**config.mk**
```make
export PLATFORM = ihp-sg13g2
export DESIGN_NAME = relu_pool_engine
export DESIGN_NICKNAME = d
export VERILOG_FILES = /design/src/rtl/relu_pool_engine_pkg.sv /design/src/rtl/relu_pool_engine_tag_pipe.sv /design/src/rtl/relu_pool_engine.sv
export SDC_FILE = /design/constraint.sdc
export NUM_CORES = 1
export LEC_CHECK = 0
export BUFFER_PORTS_ARGS = -buffer_cell sg13g2_buf_4
export CAP_MARGIN = 20
export CORE_MARGIN = 35
export CORE_UTILIZATION = 55
export CTS_BUF_LIST = sg13g2_buf_16
export CTS_CLUSTER_DIAMETER = 150
export DETAILED_ROUTE_END_ITERATION = 7
export HOLD_SLACK_MARGIN = 0.03
export PLACE_DENSITY = 0.77
export SYNTH_ARGS = -nofsm -noshare
export SYNTH_HDL_FRONTEND = slang
export SYNTH_SLANG_ARGS = --single-unit
```
**constraint.sdc**
```tcl
create_clock -name clk -period 2.1 [get_ports clk]
set_clock_uncertainty 0.2 [all_clocks]
set_input_delay 0.105 -clock clk [delete_from_list [all_inputs] [get_ports clk]]
set_output_delay 0.105 -clock clk [all_outputs]
set_load 0.01 [all_outputs]
```
**src/rtl/relu_pool_engine_pkg.sv**
```systemverilog
// Shared types and size helpers for the ReLU + max-pool engine.
//   state_t    : engine control states
//   pool_tag_t : per-read tag travelling alongside RAM read latency
//   pool_oh/ow : pooled map height/width
//   pool_win   : number of samples in one pooling window
package relu_pool_engine_pkg;

    typedef enum logic [1:0] {
        S_IDLE,
        S_RUN,
        S_DRAIN,
        S_DONE
    } state_t;

    typedef struct packed {
        logic valid;
        logic first;
        logic last;
    } pool_tag_t;

    function automatic int pool_oh(input int in_h, input int pool);
        return in_h / pool;
    endfunction

    function automatic int pool_ow(input int in_w, input int pool);
        return in_w / pool;
    endfunction

    function automatic int pool_win(input int pool);
        return pool * pool;
    endfunction

endpackage

```
**src/rtl/relu_pool_engine_tag_pipe.sv**
```systemverilog
// pool_tag_pipe: DEPTH-stage shift register carrying {valid, first, last}
// so each tag emerges in the same cycle as the RAM data it belongs to.
//   clk_i, rst_ni       : clock, async active-low reset (clears in-flight tags)
//   valid_i/first_i/last_i : tag of the read issued this cycle
//   valid_o/first_o/last_o : tag aligned with rd_data
module pool_tag_pipe
    import relu_pool_engine_pkg::*;
#(
    parameter int unsigned DEPTH = 2
) (
    input  logic clk_i,
    input  logic rst_ni,
    input  logic valid_i,
    input  logic first_i,
    input  logic last_i,
    output logic valid_o,
    output logic first_o,
    output logic last_o
);

    pool_tag_t stage_q [DEPTH];

    always_ff @(posedge clk_i or negedge rst_ni) begin
        if (!rst_ni) begin
            for (int unsigned i = 0; i < DEPTH; i++) begin
                stage_q[i] <= '0;
            end
        end else begin
            stage_q[0] <= '{valid: valid_i, first: first_i, last: last_i};
            for (int unsigned i = 1; i < DEPTH; i++) begin
                stage_q[i] <= stage_q[i-1];
            end
        end
    end

    assign valid_o = stage_q[DEPTH-1].valid;
    assign first_o = stage_q[DEPTH-1].first;
    assign last_o  = stage_q[DEPTH-1].last;

endmodule

```
**src/rtl/relu_pool_engine.sv**
```systemverilog
// relu_pool_engine: reads an IN_H x IN_W map window by window through a
// synchronous-read RAM port, max-pools each POOL x POOL window, clamps at
// zero (signed mode) and emits one result per window at a sequential address.
//   clk, rst (async active-low)      : clock / reset
//   start                             : arm pulse, honoured only when idle
//   src_ready, src_done               : producer flow control (src_done sticky)
//   rd_en, rd_addr, rd_data           : RAM read port, data RD_LAT after rd_en
//   out_data, out_valid, out_addr     : pooled result strobe and write address
//   busy, done                        : run in progress / end-of-run pulse
module relu_pool_engine
    import relu_pool_engine_pkg::*;
#(
    parameter int DATA_W  = 8,
    parameter int SIGNED  = 1,
    parameter int IN_W    = 8,
    parameter int IN_H    = 8,
    parameter int POOL    = 2,
    parameter int RD_LAT  = 2,
    parameter int ADDR_W  = $clog2(IN_W * IN_H),
    parameter int OADDR_W = $clog2((IN_W / POOL) * (IN_H / POOL))
) (
    input  logic               clk,
    input  logic               rst,
    input  logic               start,
    input  logic               src_ready,
    input  logic               src_done,
    output logic               rd_en,
    output logic [ADDR_W-1:0]  rd_addr,
    input  logic [DATA_W-1:0]  rd_data,
    output logic [DATA_W-1:0]  out_data,
    output logic               out_valid,
    output logic [OADDR_W-1:0] out_addr,
    output logic               busy,
    output logic               done
);

    localparam int OH   = pool_oh(IN_H, POOL);
    localparam int OW   = pool_ow(IN_W, POOL);
    localparam int WXW  = (OW > 1) ? $clog2(OW) : 1;
    localparam int WYW  = (OH > 1) ? $clog2(OH) : 1;

    localparam logic [2:0]         K_LAST     = 3'(POOL - 1);
    localparam logic [WXW-1:0]     WX_LAST    = WXW'(OW - 1);
    localparam logic [WYW-1:0]     WY_LAST    = WYW'(OH - 1);
    localparam logic [OADDR_W-1:0] OADDR_LAST = OADDR_W'(OH * OW - 1);
    // Address steps: next sample in row, next row inside a window,
    // next window to the right, first window of the next window row.
    localparam logic [ADDR_W-1:0]  STEP_ONE   = ADDR_W'(1);
    localparam logic [ADDR_W-1:0]  STEP_ROW   = ADDR_W'(IN_W - POOL + 1);
    localparam logic [ADDR_W-1:0]  STEP_WIN   = ADDR_W'(POOL);
    localparam logic [ADDR_W-1:0]  STEP_WROW  = ADDR_W'((POOL - 1) * IN_W + POOL);

    state_t              state_q;
    logic [2:0]          kx_q, kx_d, ky_q, ky_d;
    logic [WXW-1:0]      wx_q, wx_d;
    logic [WYW-1:0]      wy_q, wy_d;
    logic [ADDR_W-1:0]   addr_q, addr_d, base_q, base_d;
    logic                src_seen_q;
    logic                rd_en_q, tag_first_q, tag_last_q;
    logic [ADDR_W-1:0]   rd_addr_q;
    logic [DATA_W-1:0]   acc_q, acc_d, relu_d, out_data_q;
    logic                out_valid_q, busy_q, done_q;
    logic [OADDR_W-1:0]  out_addr_q;

    logic issue, win_first, win_last, map_last, rd_gt;
    logic pipe_valid, pipe_first, pipe_last;

    pool_tag_pipe #(
        .DEPTH (RD_LAT)
    ) u_tag_pipe (
        .clk_i   (clk),
        .rst_ni  (rst),
        .valid_i (rd_en_q),
        .first_i (tag_first_q),
        .last_i  (tag_last_q),
        .valid_o (pipe_valid),
        .first_o (pipe_first),
        .last_o  (pipe_last)
    );

    always_comb begin
        issue     = (state_q == S_RUN) && (src_ready || src_seen_q);
        win_first = (kx_q == '0) && (ky_q == '0);
        win_last  = (kx_q == K_LAST) && (ky_q == K_LAST);
        map_last  = win_last && (wx_q == WX_LAST) && (wy_q == WY_LAST);

        kx_d   = kx_q;
        ky_d   = ky_q;
        wx_d   = wx_q;
        wy_d   = wy_q;
        addr_d = addr_q;
        base_d = base_q;
        if (kx_q != K_LAST) begin
            kx_d   = kx_q + 3'd1;
            addr_d = addr_q + STEP_ONE;
        end else if (ky_q != K_LAST) begin
            kx_d   = '0;
            ky_d   = ky_q + 3'd1;
            addr_d = addr_q + STEP_ROW;
        end else begin
            kx_d = '0;
            ky_d = '0;
            if (wx_q != WX_LAST) begin
                wx_d   = wx_q + WXW'(1);
                base_d = base_q + STEP_WIN;
            end else begin
                wx_d   = '0;
                wy_d   = wy_q + WYW'(1);
                base_d = base_q + STEP_WROW;
            end
            addr_d = base_d;
        end

        rd_gt  = (SIGNED != 0) ? ($signed(rd_data) > $signed(acc_q)) : (rd_data > acc_q);
        acc_d  = (pipe_first || rd_gt) ? rd_data : acc_q;
        relu_d = ((SIGNED != 0) && acc_d[DATA_W-1]) ? '0 : acc_d;
    end

    always_ff @(posedge clk or negedge rst) begin
        if (!rst) begin
            state_q     <= S_IDLE;
            kx_q        <= '0;
            ky_q        <= '0;
            wx_q        <= '0;
            wy_q        <= '0;
            addr_q      <= '0;
            base_q      <= '0;
            src_seen_q  <= 1'b0;
            rd_en_q     <= 1'b0;
            rd_addr_q   <= '0;
            tag_first_q <= 1'b0;
            tag_last_q  <= 1'b0;
            acc_q       <= '0;
            out_data_q  <= '0;
            out_valid_q <= 1'b0;
            out_addr_q  <= '0;
            busy_q      <= 1'b0;
            done_q      <= 1'b0;
        end else begin
            rd_en_q     <= 1'b0;
            out_valid_q <= 1'b0;
            done_q      <= 1'b0;

            // Address advances the cycle after each strobe and parks on the last slot.
            if (out_valid_q && (out_addr_q != OADDR_LAST)) begin
                out_addr_q <= out_addr_q + OADDR_W'(1);
            end

            // Accumulator only ever sees tagged data, so stalls cannot corrupt it.
            if (pipe_valid) begin
                acc_q <= acc_d;
                if (pipe_last) begin
                    out_data_q  <= relu_d;
                    out_valid_q <= 1'b1;
                end
            end

            unique case (state_q)
                S_IDLE: begin
                    if (start) begin
                        state_q    <= S_RUN;
                        busy_q     <= 1'b1;
                        kx_q       <= '0;
                        ky_q       <= '0;
                        wx_q       <= '0;
                        wy_q       <= '0;
                        addr_q     <= '0;
                        base_q     <= '0;
                        src_seen_q <= 1'b0;
                        out_addr_q <= '0;
                    end
                end
                S_RUN: begin
                    if (src_done) begin
                        src_seen_q <= 1'b1;
                    end
                    if (issue) begin
                        rd_en_q     <= 1'b1;
                        rd_addr_q   <= addr_q;
                        tag_first_q <= win_first;
                        tag_last_q  <= win_last;
                        kx_q        <= kx_d;
                        ky_q        <= ky_d;
                        wx_q        <= wx_d;
                        wy_q        <= wy_d;
                        addr_q      <= addr_d;
                        base_q      <= base_d;
                        if (map_last) begin
                            state_q <= S_DRAIN;
                        end
                    end
                end
                S_DRAIN: begin
                    if (out_valid_q && (out_addr_q == OADDR_LAST)) begin
                        state_q <= S_DONE;
                        done_q  <= 1'b1;
                    end
                end
                S_DONE: begin
                    state_q <= S_IDLE;
                    busy_q  <= 1'b0;
                end
                default: state_q <= S_IDLE;
            endcase
        end
    end

    assign rd_en     = rd_en_q;
    assign rd_addr   = rd_addr_q;
    assign out_data  = out_data_q;
    assign out_valid = out_valid_q;
    assign out_addr  = out_addr_q;
    assign busy      = busy_q;
    assign done      = done_q;

endmodule

```
**ihp-sg13g2_excerpts/config.mk**
```make
# From ihp-sg13g2/config.mk (excerpt)
# A value set with ?= is a default, which the design's own settings replace.
export DONT_USE_CELLS += \
sg13g2_lgcp_1 \
sg13g2_sighold \
sg13g2_slgcp_1 \
sg13g2_dfrbp_2
export CORE_MARGIN ?= 17.5
export PLACE_DENSITY ?= 0.65
export MIN_ROUTING_LAYER    ?= Metal2
export MAX_ROUTING_LAYER    ?= Metal5
```
**ihp-sg13g2_excerpts/tech.lef**
```lef
# From ihp-sg13g2/lef/sg13g2_tech.lef (excerpt)
LAYER Metal1
  TYPE ROUTING ;
  DIRECTION HORIZONTAL ;
  PITCH 0.42 ;
  WIDTH 0.16 ;
END Metal1
LAYER Metal2
  TYPE ROUTING ;
  DIRECTION VERTICAL ;
  PITCH 0.48 ;
  WIDTH 0.20 ;
END Metal2
LAYER Metal3
  TYPE ROUTING ;
  DIRECTION HORIZONTAL ;
  PITCH 0.42 ;
  WIDTH 0.20 ;
END Metal3
LAYER Metal4
  TYPE ROUTING ;
  DIRECTION VERTICAL ;
  PITCH 0.48 ;
  WIDTH 0.20 ;
END Metal4
LAYER Metal5
  TYPE ROUTING ;
  DIRECTION HORIZONTAL ;
  PITCH 0.42 ;
  WIDTH 0.20 ;
END Metal5
# From ihp-sg13g2/lef/sg13g2_stdcell.lef (excerpt)
SITE CoreSite
  CLASS CORE ;
  SIZE 0.48 BY 3.78 ;
END CoreSite
```
**ihp-sg13g2_excerpts/setRC.tcl**
```tcl
# From ihp-sg13g2/setRC.tcl (excerpt)
# kohm/um and pF/um, for estimates until the routed wires are extracted.
set_layer_rc -layer Metal2 -resistance 2.53519E-03 -capacitance 1.69121E-04
set_layer_rc -layer Metal3 -resistance 1.54329E-03 -capacitance 1.82832E-04
set_layer_rc -layer Metal4 -resistance 6.31424E-04 -capacitance 1.66454E-04
set_layer_rc -layer Metal5 -resistance 6.84051E-04 -capacitance 8.57431E-05
set_wire_rc -signal -resistance 2.07259E-03 -capacitance 1.73072E-04
set_wire_rc -clock -resistance 2.48603E-03 -capacitance 1.44812E-04
```
**ihp-sg13g2_excerpts/cells.lib**
```liberty
/* An excerpt, not the whole library; the values are those that the flow read. It holds, for a
   selection of cell families, the type with the most instances after synthesis (run 1). Some cells
   of the worst setup path after layout (run 1) are included. Delay tables are given for some arcs
   of that path, cut to the rows and columns near its slews and loads. Further tables are examples,
   with their first few index points only. Other cells, attributes and tables are omitted. */
/* ihp-sg13g2/lib/sg13g2_stdcell_typ_1p20V_25C.lib */
library (sg13g2_stdcell_typ_1p20V_25C) {
  delay_model : table_lookup;
  capacitive_load_unit (1,pf);
  leakage_power_unit : "1pW";
  time_unit : "1ns";
  voltage_unit : "1V";
  input_threshold_pct_fall : 50;
  input_threshold_pct_rise : 50;
  nom_temperature : 25;
  nom_voltage : 1.2;
  output_threshold_pct_fall : 50;
  output_threshold_pct_rise : 50;
  slew_lower_threshold_pct_fall : 20;
  slew_lower_threshold_pct_rise : 20;
  slew_upper_threshold_pct_fall : 80;
  slew_upper_threshold_pct_rise : 80;
  operating_conditions (sg13g2_stdcell_typ_1p20V_25C) {
    process : 1;
    temperature : 25;
    voltage : 1.2;
  }
  lu_table_template (TIMING_DELAY_7x7ds1) {
    variable_1 : input_net_transition;
    variable_2 : total_output_net_capacitance;
  }
  power_lut_template (passive_POWER_7x1ds1) {
    variable_1 : input_transition_time;
  }
  cell (sg13g2_a21oi_1) {
    area : 9.072;
    cell_leakage_power : 114.477;
    pin (Y) {
      direction : "output";
      function : "!((A1*A2)+B1)";
    }
    pin (A1) {
      direction : "input";
      capacitance : 0.00301392;
    }
    pin (A2) {
      direction : "input";
      capacitance : 0.00304949;
    }
    pin (B1) {
      direction : "input";
      capacitance : 0.00287829;
    }
  }
  cell (sg13g2_buf_1) {
    area : 7.2576;
    pin (X) {
      direction : "output";
      function : "A";
      timing () {
        related_pin : "A";
        timing_sense : positive_unate;
        timing_type : combinational;
        cell_rise (TIMING_DELAY_7x7ds1) {
          index_1 ("0.0186, 0.0966, 0.174");
          index_2 ("0.0234, 0.039");
          values ( \
            "0.115315, 0.158891", \
            "0.149228, 0.192875", \
            "0.170779, 0.214343" \
          );
        }
      }
    }
    pin (A) {
      direction : "input";
      capacitance : 0.00226339;
    }
  }
  cell (sg13g2_dfrbpq_1) {
    area : 48.9888;
    cell_leakage_power : 510.516;
    pin (Q) {
      direction : "output";
      function : "IQ";
    }
    pin (CLK) {
      direction : "input";
      capacitance : 0.00276968;
      internal_power () {
        rise_power (passive_POWER_7x1ds1) {
          index_1 ("0.0186, 0.0966");
          values ( \
            "0.0110468, 0.0106605" \
          );
        }
      }
    }
    pin (D) {
      direction : "input";
      capacitance : 0.00141962;
    }
    pin (RESET_B) {
      direction : "input";
      capacitance : 0.00508666;
    }
    ff (IQ,IQN) {
      clear : "RESET_B'";
      clocked_on : "CLK";
      next_state : "D";
    }
  }
  cell (sg13g2_inv_2) {
    area : 7.2576;
    pin (Y) {
      direction : "output";
      function : "!(A)";
      timing () {
        related_pin : "A";
        timing_sense : negative_unate;
        timing_type : combinational;
        cell_rise (TIMING_DELAY_7x7ds1) {
          index_1 ("0.174, 0.3294");
          index_2 ("0.001, 0.0468, 0.078");
          values ( \
            "0.0413265, 0.160105, 0.210484", \
            "0.0504743, 0.212087, 0.275556" \
          );
        }
      }
    }
    pin (A) {
      direction : "input";
      capacitance : 0.00567488;
    }
  }
  cell (sg13g2_nand2_1) {
    area : 7.2576;
    cell_leakage_power : 81.2456;
    pin (Y) {
      direction : "output";
      function : "!(A*B)";
      timing () {
        related_pin : "A";
        timing_sense : negative_unate;
        timing_type : combinational;
        cell_fall (TIMING_DELAY_7x7ds1) {
          index_1 ("0.0966, 0.174, 0.3294");
          index_2 ("0.001, 0.0234, 0.039");
          values ( \
            "0.0529312, 0.165599, 0.230177", \
            "0.0657727, 0.201198, 0.27019", \
            "0.083334, 0.257155, 0.338092" \
          );
        }
      }
    }
    pin (A) {
      direction : "input";
      capacitance : 0.00288593;
    }
    pin (B) {
      direction : "input";
      capacitance : 0.00297812;
    }
  }
  cell (sg13g2_nor2_1) {
    area : 7.2576;
    cell_leakage_power : 82.9235;
    pin (Y) {
      direction : "output";
      function : "!(A+B)";
    }
    pin (A) {
      direction : "input";
      capacitance : 0.00304068;
    }
    pin (B) {
      direction : "input";
      capacitance : 0.00291906;
    }
  }
  cell (sg13g2_nor2b_1) {
    area : 9.072;
    pin (Y) {
      direction : "output";
      function : "!(A+!B_N)";
      timing () {
        related_pin : "B_N";
        timing_sense : positive_unate;
        timing_type : combinational;
        cell_rise (TIMING_DELAY_7x7ds1) {
          index_1 ("0.0186, 0.0966");
          index_2 ("0.0234, 0.039, 0.0648");
          values ( \
            "0.203199, 0.292994, 0.441362", \
            "0.236985, 0.327056, 0.475574" \
          );
        }
      }
    }
    pin (A) {
      direction : "input";
      capacitance : 0.00292348;
    }
    pin (B_N) {
      direction : "input";
      capacitance : 0.00226593;
    }
  }
  cell (sg13g2_o21ai_1) {
    area : 9.072;
    cell_leakage_power : 126.64;
    pin (Y) {
      direction : "output";
      function : "!((A1+A2)*B1)";
    }
    pin (A1) {
      direction : "input";
      capacitance : 0.00337155;
    }
    pin (A2) {
      direction : "input";
      capacitance : 0.0033406;
    }
    pin (B1) {
      direction : "input";
      capacitance : 0.00320963;
    }
  }
}
```
# Cells and area after synthesis (run 1), for the excerpt's cell types
# synth_cell_usage
lib_cell	n	area_um2
dfrbpq_1	61	2988.3
o21ai_1	48	435.5
nand2_1	41	297.6
nor2_1	28	203.2
a21oi_1	18	163.3
nor2b_1	7	63.5
buf_1	7	50.8
inv_2	1	7.3
types not in the excerpt (21)	137	1484.0
total	348	5693.4

# Cell delays on the worst setup path of the routed design (run 1)
# Extracted parasitics: loads include the wires, and delays are computed at the effective capacitance, not at the whole load.
# layout_path_start
path_type	reg-to-reg
launch_clock_arrival_ns	0.2058
# layout_arcs
lib_cell	pins	edge_in_out	wire_delay_in_ns	input_transition_ns	fanout	output_load_pF	arc_delay_ns
dfrbpq_1	CLK->Q	rise->rise	0.0000	0.0216	4	0.0180	0.2071
nor2b_1	B_N->Y	rise->rise	0.0002	0.0808	7	0.0321	0.2803
nand2_1	A->Y	rise->fall	0.0002	0.2759	6	0.0318	0.2789
inv_2	A->Y	fall->rise	0.0005	0.2266	2	0.0076	0.0638
buf_1	A->X	rise->rise	0.0000	0.0537	8	0.0358	0.1647
nand2_1	A->Y	rise->fall	0.0009	0.1514	3	0.0149	0.1416
nor2_1	B->Y	fall->rise	0.0002	0.1159	1	0.0034	0.0777
nand3_1	C->Y	rise->fall	0.0000	0.0638	1	0.0068	0.1077
nand3_1	C->Y	fall->rise	0.0001	0.0974	1	0.0024	0.0668
# layout_path_end
arrival_ns	1.5966
t_required_ns	1.9860
path_slack_ns	0.3894

==> impl_metrics.py, run 1 <==
metrics = {
    "synthesis": {
        "syn_area_per_cell_um2": 16.36,
        "yosys.cell_types.count": 29,
        "ys_warn_count": 1,
        "synth_ff_type": "dfrbpq_1",
        "synth.most_common_cell": "dfrbpq_1",
        "synth_seq_cells": 61,
        "syn-num-nets": 361,
        "yosys.area.top_type": "dfrbpq_1",
        "ys_top_cells_by_count": "dfrbpq_1, o21ai_1, nand2_1, nor2_1, nand3_1",
        "yosys-top-cells-area": "dfrbpq_1, o21ai_1, nand2_1",
        "syn_inst": 348,
        "netlist_area_um2": 5694,
        "synth-seq-area-share_pct": 52.49,
        "yosysTopAreaCellShare_pct": 52.49,
    },
    "die": {
        "die_w_um": 171.7,
        "die_h_um": 171.7,
        "rows": 26,
        "core_um2": 9954,
        "num_io_pins": 35,
        "die-area_um2": 29500,
        "start_util_pct": 57.20,
        "taps": 0,
    },
    "cts": {
        "clock_tree.root_cell": "buf_16",
        "clock_latency_ns": 0.21,
        "htree_levels": 4,
        "clk_pin_slew_ns": 0.02,
        "cts_made_buffers": 17,
        "postCtsSetupBuffers": 0,
        "clk_path_buf_depth": 2,
        "cts_sinks": 61,
        "cts_tree": "done",
    },
    "hold_path": {
        "min_path_type": "input pin to flip-flop",
        "hold_depth": 6,
        "hp-start": "src_ready",
        "min_to": "ky_q[0]",
    },
    "setup_path": {
        "r2r-start": "state_q[0]",
        "critical_path.max_fanout": 8,
        "r2r_end": "addr_q[5]",
        "reg2reg_slack_ns": 0.39,
        "path_cells": "nor2b_1, nand2_1, inv_2, buf_1, nand2_1, nor2_1, nand3_1, nand3_1",
        "ff2ff_path_depth": 8,
        "crit_slowest_cell": "nor2b_1",
        "startpoint_type": "flip-flop",
        "setup.worst_path.end_class": "flip-flop",
        "cp_data_required_time_ns": 1.99,
        "cp.arrival_ns": 1.60,
        "critPathKind": "flip-flop to flip-flop",
        "crit_path_max_incr_delay_ns": 0.28,
    },
    "sta": {
        "fanout_violations": 1,
        "rsz0062_at_grt": "no",
        "slew_headroom_pct": 80.08,
        "tightest_slew_ns": 0.4996,
        "hold_violations": 0,
        "fin_crit_ns": 1.711,
        "finalCritPeriodShare_pct": 81.46,
        "maxSlewViolCount": 0,
        "max_clock_freq_mhz": 584.6,
        "totalNegativeSetupSlack_ns": 0,
        "layout_setup_ws_ns": 0.3894,
        "setup_viol": 0,
    },
    "route": {
        "drc_errors": 0,
        "drt_wl_total_um": 10630,
        "viasPerCell": 6.367,
        "detail-route-antenna-nets": 0,
        "num_vias": 2744,
        "wl_per_cell_um": 24.66,
        "dr.pass1.iters": 4,
        "drt_iter0_drc": 178,
    },
    "cells_and_area": {
        "stdcell_area_um2": 7328,
        "syn_to_final_growth_pct": 28.71,
        "final_nets": 443,
        "layout-drive-gt1-share_pct": 12.76,
        "antenna_cells": 0,
    },
    "grt": {
        "grt_max_degree": 17,
        "grt_antenna_before_repair": 0,
        "grt_pass1_wl_um": 17080,
        "grt_pass1_vias": 2710,
        "gr-usage-all-layers_pct": 5.070,
        "overflow": 0,
    },
    "status": {
        "status": "finished, violations left",
        "violations": "max-fanout violations",
    },
    "power_and_ir_drop": {
        "p_switching_uw": 1454,
        "clkPwrFrac_pct": 28.8,
        "power.density_nw_per_um2": 756.0,
        "leakage_uw": 0.2283,
        "internal_power_uw": 4087,
        "sw_frac_of_total_pct": 26.24,
        "p_comb_share_pct": 27.4,
        "seqPwrFrac_pct": 43.9,
        "max-vdd-ir-drop_mv": 8.402,
    },
    "placement": {
        "gp_congestion": 0.5027,
        "placed_area_um2": 6263,
        "post-dp-hpwl_um": 7945,
        "pre_cts_ws_ns": 0.4472,
        "portBuffers": 33,
    },
    "run": {
        "maxCapViolations": 0,
    },
}
[critical path, delay by kind of cell, from the launching register on]
kind                   cells  cell delay (ns)
buffers and inverters      2             0.22
DFF                        1             0.21
and+or+nand+nor            6             0.96
[sequential cells by signal, summed over array words and instances (netlist names), 2 cells and up]
name	count
acc_q	8
out_data	7
addr_q	6
rd_addr	6
base_q	5
out_addr	4
kx_q	3
ky_q	3
u_tag_pipe.stage_q	3
state_q	2
wx_q	2
wy_q	2
[cells by family (layout without fill, tap and decap cells)]
family                    count (synthesis)  in the layout  synth area share, %
DFF                                      61             61                52.49
xor gates and xnor gates                 13             13                3.314
muxes                                    13             13                4.143
buffers and inverters                    25            108                2.900
and+or+nand+nor                         155            155                23.42
AOI/OAI and AO/OA                        80             80                13.60
other                                     1              1               0.1275
[per-layer routing]
metal | up-vias | global-route usage, % | wire length, um
Metal2 | 1239 | 13.46 | 5821
Metal5 | - | 0 | 0
Metal1 | 1425 | - | -
Metal4 | 0 | 0.01523 | 359
Metal3 | 80 | 7.458 | 4448
[power by group through the flow]
stage | Clock, uW | Combinational (uW) | Sequential [uW]
after floorplan | 0 | 963 | 2400
after global placement | 0 | 1420 | 2420
after detailed placement | 0 | 1450 | 2440
after CTS | 1610 | 1520 | 2430
after global routing | 1660 | 1690 | 2470
final | 1590 | 1520 | 2430
[final cells by class]
class	instances	area, um2
Clock inverter	3	16.33
Inverter	14	78.02
Tie cell	1	7.258
Clock buffer	17	771.1
Timing Repair Buffer	74	934.4
Sequential cell	61	2988
Multi-Input combinational cell	261	2533
Fill cell	420	2625
[cell usage in the layout (no fill, tap or decap), drive strengths merged, types with 8 or more instances in the layout]
cell type,netlist,layout
and2,8,8
nand2,41,41
buf,11,74
nor2b,8,8
a21oi,19,19
mux2,13,13
o21ai,48,48
xor2,8,8
nand4,12,12
nand2b,11,11
nand3,24,24
dlygate4sd3,0,17
dfrbpq,61,61
inv,14,17
nor2,28,28
[stage by stage]
step | hold WS (ns) | util (%) | std cells | power (uW)
floorplan | -0.01642 | - | 348 | 3366
global placement | -0.01539 | 62.92 | 394 | 3843
detailed placement | -0.01225 | 62.92 | 394 | 3889
CTS | 0.03214 | 73.62 | 431 | 5561
global route | 0.05469 | 73.62 | 431 | 5813
finish | 0.03796 | 73.62 | 431 | 5541
[what timing repair did]
action	CTS	global route
gates resized for setup	0	0
hold buffers	17	0
hold endpoints to repair	29	0
[worst max-delay path by stage]
stage,start,to,slack (ns),cells after the start
2_1_floorplan,acc_q[3],acc_q[2],0.76,6
3_3_place_gp,state_q[1],wy_q[0],0.42,5
3_5_place_dp,state_q[1],wy_q[0],0.45,5
4_1_cts,state_q[0],wy_q[0],0.41,5
5_1_grt,state_q[1],addr_q[5],0.25,8
6_report,state_q[0],addr_q[5],0.39,8
Note: power is estimated with default switching activity, not from simulation.
==> run 2, diff against run 1 <==
- CORE_UTILIZATION: 55 -> 53
- PLACE_DENSITY: 0.77 -> 0.78
- clock period: 2.1 -> 1.4 ns (I/O delays scaled with it)
==> run 2 against run 1 <==
Net effect:
- the flow finishes with violations (max-fanout violations, negative setup slack)
- design area rose by 4.7%
- critical path depth is the same
- routed wire length up 14%
- total power rose by 57%
- worst hold slack improved by 0.018 ns
- critical path type unchanged
==> impl_metrics.py, run 2 (same netlist as run 1, synthesis figures left out) <==
metrics = {
    "cts": {
        "clk_path_buf_depth": 2,
        "clock_latency_ns": 0.21,
        "cts_tree": "done",
        "htree_levels": 4,
        "cts_sinks": 61,
        "clk_pin_slew_ns": 0.02,
        "cts_made_buffers": 17,
        "clock_tree.root_cell": "buf_16",
    },
    "grt": {
        "grt_max_degree": 17,
        "grt_use_metal4_pct": 0.2145,
        "grt.busiest_layer": "Metal2",
        "overflow": 0,
        "gr-usage-all-layers_pct": 5.324,
        "grt_antenna_before_repair": 0,
        "grt_pass1_wl_um": 18720,
        "grtUsagemetal3_pct": 8.292,
        "grt_pass1_vias": 2839,
        "grtUsagemetal2_pct": 13.34,
    },
    "setup_path": {
        "crit_path_max_incr_delay_ns": 0.21,
        "crit_slowest_cell": "dfrbpq_2",
        "critical_path.max_fanout": 7,
        "cp_data_required_time_ns": 1.29,
        "path_cells": "xor2_1, nor4_2, a221oi_1, o21ai_1, buf_1, a21oi_2, buf_8, mux2_1",
        "r2r_end": "acc_q[5]",
        "worstSetupStartpoint": "acc_q[1]",
        "critPathKind": "flip-flop to flip-flop",
        "ff2ff_path_depth": 8,
        "r2r-start": "acc_q[1]",
        "setup.worst_path.end_class": "flip-flop",
        "crit_end": "acc_q[5]",
        "cp.arrival_ns": 1.44,
        "reg2reg_slack_ns": -0.15,
        "startpoint_type": "flip-flop",
    },
    "route": {
        "drc_errors": 0,
        "num_vias": 2924,
        "drt_iter0_drc": 165,
        "viasPerCell": 6.398,
        "drt_wl_total_um": 12160,
        "detail-route-antenna-nets": 0,
        "dr.pass1.iters": 4,
        "wl_per_cell_um": 26.61,
    },
    "cells_and_area": {
        "seqCellArea_um2": 2996,
        "final_cells": 457,
        "antenna_cells": 0,
        "final_cell_mix": "dfrbpq_1, o21ai_1, nand2_1, buf_1, buf_4",
        "n_fill_cell": 395,
        "final_common_cell": "dfrbpq_1",
        "final_util_pct": 75.64,
        "final_nets": 469,
        "regMostFlops": "acc_q",
        "syn_to_final_growth_pct": 34.74,
        "largest_reg_flops": 8,
        "layout-drive-gt1-share_pct": 17.72,
        "multi_input_comb_area_um2": 2593,
    },
    "sta": {
        "max_clock_freq_mhz": 646.6,
        "fin_crit_ns": 1.547,
        "totalNegativeSetupSlack_ns": -1.520,
        "hold_violations": 0,
        "finalCritPeriodShare_pct": 110.5,
        "whs_ns": 0.05593,
        "fanout_violations": 1,
        "layout_setup_ws_ns": -0.1466,
        "rsz0062_at_grt": "yes",
        "setup_viol": 15,
        "maxSlewViolCount": 0,
        "tightest_slew_ns": 0.2837,
        "slew_headroom_pct": 88.69,
    },
    "power_and_ir_drop": {
        "p_total_uw": 8707,
        "max-vdd-ir-drop_mv": 13.58,
        "power.density_nw_per_um2": 1135,
        "leakage_uw": 0.2295,
    },
    "hold_path": {
        "min_path_type": "input pin to flip-flop",
    },
    "die": {
        "die_w_um": 173.6,
        "rows": 26,
        "die_h_um": 173.6,
        "die-area_um2": 30150,
        "taps": 0,
        "core_um2": 10140,
        "num_io_pins": 35,
        "start_util_pct": 56.14,
    },
    "placement": {
        "post-place-cells": 411,
        "portBuffers": 33,
        "gp_congestion": 0.4888,
        "post-dp-hpwl_um": 8246,
    },
    "run": {
        "maxCapViolations": 0,
    },
    "status": {
        "violations": "max-fanout violations, negative setup slack",
        "status": "finished, violations left",
    },
}
-- run 2: area by class of cell --
cell class / instances / share of cell area [%]
repair buffers: 100 / 15.78
flip-flops and latches: 61 / 39.05
inverters: 14 / 1.017
tie cells: 1 / 0.09461
multi-input cells: 261 / 33.80
clock inverters: 3 / 0.2129
clock buffers: 17 / 10.05
-- run 2: per-layer routing --
metal   vias up  wire, um  part of all wire (%)
Metal5        -        27                  0.22
Metal4        2       566                   4.7
Metal3      110      5130                    42
Metal2     1331      6439                    53
Metal1     1481         -                     -
-- run 2: power by group --
group / switching, uW / internal [uW] / total, uW
logic: 1350 / 1300 / 2650
clock network: 641 / 1750 / 2390
registers: 352 / 3310 / 3660
total: 2350 / 6360 / 8710
-- run 2: metrics by stage --
| stage | setup slack, ns | cell area (um2) |
|---|---|---|
| final | -0.1466 | 7671 |
| after CTS | -0.004781 | 7548 |
| after detailed placement | -0.01960 | 6398 |
| after floorplan | 0.05546 | 5694 |
| after global routing | -0.1932 | 7671 |
| after global placement | 0.01248 | 6398 |
-- run 2: worst min-delay path by stage --
stage	start	end	slack, ns	cells past startpoint
floorplan	rst	acc_q[0]	-0.03	0
global placement	u_tag_pipe.stage_q[3]	u_tag_pipe.last_o	-0.02	0
detailed placement	u_tag_pipe.stage_q[3]	u_tag_pipe.last_o	-0.02	0
CTS	src_ready	ky_q[1]	0.05	5
global route	src_ready	rd_en	0.07	4
finish	src_ready	rd_en	0.06	4
-- run 2: what timing repair did --
item                       4_1_cts  5_1_grt
hold buffers                    19        0
setup endpoints to repair       12       28
gates resized for setup          3       17
setup buffers                    2        5
pin swaps                        3       19
hold endpoints to repair        38        0
-- run 2: worst max-delay path: cells and delay by family (launching register included) --
kind / cells / cell delay [ns]
compound gates: 3 / 0.40
xor+xnor: 1 / 0.16
simple gates: 1 / 0.06
flops: 1 / 0.21
buf+inv: 2 / 0.23
mux: 1 / 0.16
==> run 3, diff against run 2 <==
- ABC_AREA: default -> 1
==> run 3 against run 2 <==
Net effect:
- the run still ends with max-fanout violations, negative setup slack unresolved
- clock-buffer cell count stayed put
- clock power hardly changed
- via count is 5.5% lower
- design area is 1.7% lower
- routed wire length is 10% lower
- critical path type unchanged
- critical endpoint is now out_data[3]
- largest cell class unchanged
- largest power group is now clock
- highest routed layer is now Metal4
==> impl_metrics.py, run 3 <==
metrics = {
    "route": {
        "drt_iter0_drc": 120,
        "drt_wl_total_um": 10920,
        "detail-route-antenna-nets": 0,
        "drc_errors": 0,
        "num_vias": 2764,
        "dr.pass1.iters": 4,
        "viasPerCell": 5.807,
        "wl_per_cell_um": 22.94,
    },
    "cts": {
        "cts_tree": "done",
        "clock_latency_ns": 0.21,
        "clk_path_buf_depth": 2,
        "clock_tree.root_cell": "buf_16",
        "htree_levels": 4,
        "clk_pin_slew_ns": 0.02,
        "cts_sinks": 61,
        "cts_made_buffers": 17,
    },
    "power_and_ir_drop": {
        "sw_frac_of_total_pct": 14.95,
        "internal_power_uw": 4103,
        "clkPwrFrac_pct": 49.2,
        "power.density_nw_per_um2": 639.5,
        "seqPwrFrac_pct": 47.3,
        "leakage_uw": 0.2240,
        "p_switching_uw": 721.5,
        "p_comb_share_pct": 3.4,
        "p_total_uw": 4825,
        "max-vdd-ir-drop_mv": 14.20,
    },
    "synthesis": {
        "syn_area_per_cell_um2": 15.27,
        "ys_top_cells_by_count": "nand2_1, dfrbpq_1, inv_1, o21ai_1, nor2_1",
        "synth.most_common_cell": "nand2_1",
        "synth_ff_type": "dfrbpq_1",
        "syn-num-nets": 378,
        "yosysTopAreaCellShare_pct": 53.62,
        "syn_inst": 365,
        "netlist_area_um2": 5574,
        "yosys-top-cells-area": "dfrbpq_1, nand2_1, o21ai_1",
        "ys_warn_count": 1,
        "yosys.cell_types.count": 31,
        "yosys.area.top_type": "dfrbpq_1",
        "synth_seq_cells": 61,
        "synth-seq-area-share_pct": 53.62,
    },
    "grt": {
        "grt_pass1_vias": 2738,
        "overflow": 0,
        "grt_max_degree": 17,
        "grt_antenna_before_repair": 0,
        "grt_pass1_wl_um": 17070,
        "gr-usage-all-layers_pct": 5.097,
    },
    "sta": {
        "finalCritPeriodShare_pct": 102.6,
        "tightest_slew_ns": 0.2626,
        "layout_setup_ws_ns": -0.03706,
        "max_clock_freq_mhz": 695.9,
        "rsz0062_at_grt": "yes",
        "fanout_violations": 1,
        "fin_crit_ns": 1.437,
        "slew_headroom_pct": 89.53,
        "setup_viol": 13,
        "hold_violations": 0,
        "maxSlewViolCount": 0,
    },
    "cells_and_area": {
        "layout-drive-gt1-share_pct": 24.79,
        "final_util_pct": 75.08,
        "antenna_cells": 0,
        "final_cells": 476,
        "n_fill_cell": 419,
        "final_nets": 488,
        "stdcell_area_um2": 7544,
        "final_common_cell": "nand2_1",
        "largest_reg_flops": 8,
        "regMostFlops": "acc_q",
        "syn_to_final_growth_pct": 35.35,
        "final_cell_mix": "nand2_1, dfrbpq_1, inv_1, buf_1, o21ai_1",
    },
    "die": {
        "die_h_um": 172.6,
        "start_util_pct": 55.47,
        "die-area_um2": 29770,
        "die_w_um": 172.6,
        "core_um2": 10050,
        "taps": 0,
        "num_io_pins": 35,
        "rows": 26,
    },
    "run": {
        "maxCapViolations": 0,
    },
    "placement": {
        "post-place-cells": 429,
        "post-dp-hpwl_um": 7774,
        "pre_cts_ws_ns": -0.02223,
        "placed_area_um2": 6263,
        "gp_congestion": 0.4943,
        "portBuffers": 33,
    },
    "setup_path": {
        "setup.worst_path.end_class": "flip-flop",
        "critPathKind": "flip-flop to flip-flop",
        "startpoint_type": "flip-flop",
        "cp.arrival_ns": 1.33,
        "cp_data_required_time_ns": 1.29,
        "critical_path.max_fanout": 7,
    },
    "status": {
        "status": "finished, violations left",
        "violations": "max-fanout violations, negative setup slack",
    },
    "hold_path": {
        "min_path_type": "input pin to flip-flop",
    },
}
## run 3: stage by stage
stage               setup TNS (ns)  hold WS [ns]
global placement                 0      -0.01587
global route                -1.886       0.08838
detailed placement        -0.09601      -0.01424
finish                     -0.2354       0.05358
CTS                              0       0.03995
floorplan                        0      -0.03299
## run 3: path summary, 6_finish.rpt
kind | from | endpoint | slack, ns | depth (start not counted)
min in group asynchronous | rst | addr_q[5] | 0.25 | 2
setup / recovery | acc_q[5] | out_data[3] | -0.04 | 13
setup reg to reg | acc_q[5] | out_data[3] | -0.04 | 13
hold / removal | rd_data[7] | acc_q[7] | 0.05 | 5
hold reg to reg | rd_addr[1] | rd_addr[1] | 0.09 | 2
max in group asynchronous | rst | out_valid | 0.28 | 4
## run 3: power groups by stage
stage / clock network, uW / registers [uW] / logic (uW)
2_1_floorplan: 0 / 2300 / 59.2
3_3_place_gp: 0 / 2300 / 129
3_5_place_dp: 0 / 2300 / 132
4_1_cts: 2390 / 2280 / 154
5_1_grt: 2470 / 2280 / 181
6_report: 2380 / 2280 / 166
## run 3: kinds of logic (layout without fill, tap and decap cells)
group                     count (synthesis)  count (layout)  synth area share (%)
other                                     1               1                0.1302
and+or+nand+nor                         168             168                 25.13
xor gates and xnor gates                 10              10                 2.604
AOI/OAI and AO/OA                        62              62                 10.61
muxes                                     3               3                 1.009
buffers and inverters                    60             171                 6.901
DFF                                      61              61                 53.62
## run 3: critical path, stage by stage (launching register included)
cell and delay [ns]:
dfrbpq_1 0.19, inv_1 0.05, o21ai_1 0.13, nor2_1 0.07
nand2_1 0.05, nor3_2 0.04, nor2_1 0.07, nand2_2 0.10
nand2_2 0.08, buf_2 0.10, nand2_2 0.05, nand2_2 0.04
nand3_1 0.09, nand2_1 0.05
## run 3: routing by layer
layer	global-route usage, %	wire (um)	vias up
Metal1	-	-	1449
Metal2	13.46	6259	1232
Metal3	7.562	4279	83
Metal4	0	382	0
Metal5	0	0	-
## run 3: layout make-up
cell class	count	area (um2)	share of cell area, %
sequential	61	2997	39.73
multi-input combinational	243	2297	30.45
timing repair buffer	98	1136	15.06
clock buffer	17	771.1	10.22
inverter	53	319.3	4.233
clock inverter	3	16.33	0.2165
tie	1	7.258	0.09620
## run 3: repair_timing
action | CTS | global route
endpoints found under the setup margin | 12 | 38
hold buffers | 16 | 0
endpoints found under the hold margin | 31 | 0
pin swaps | 5 | 5
gates resized for setup | 4 | 37
setup buffers | 4 | 7
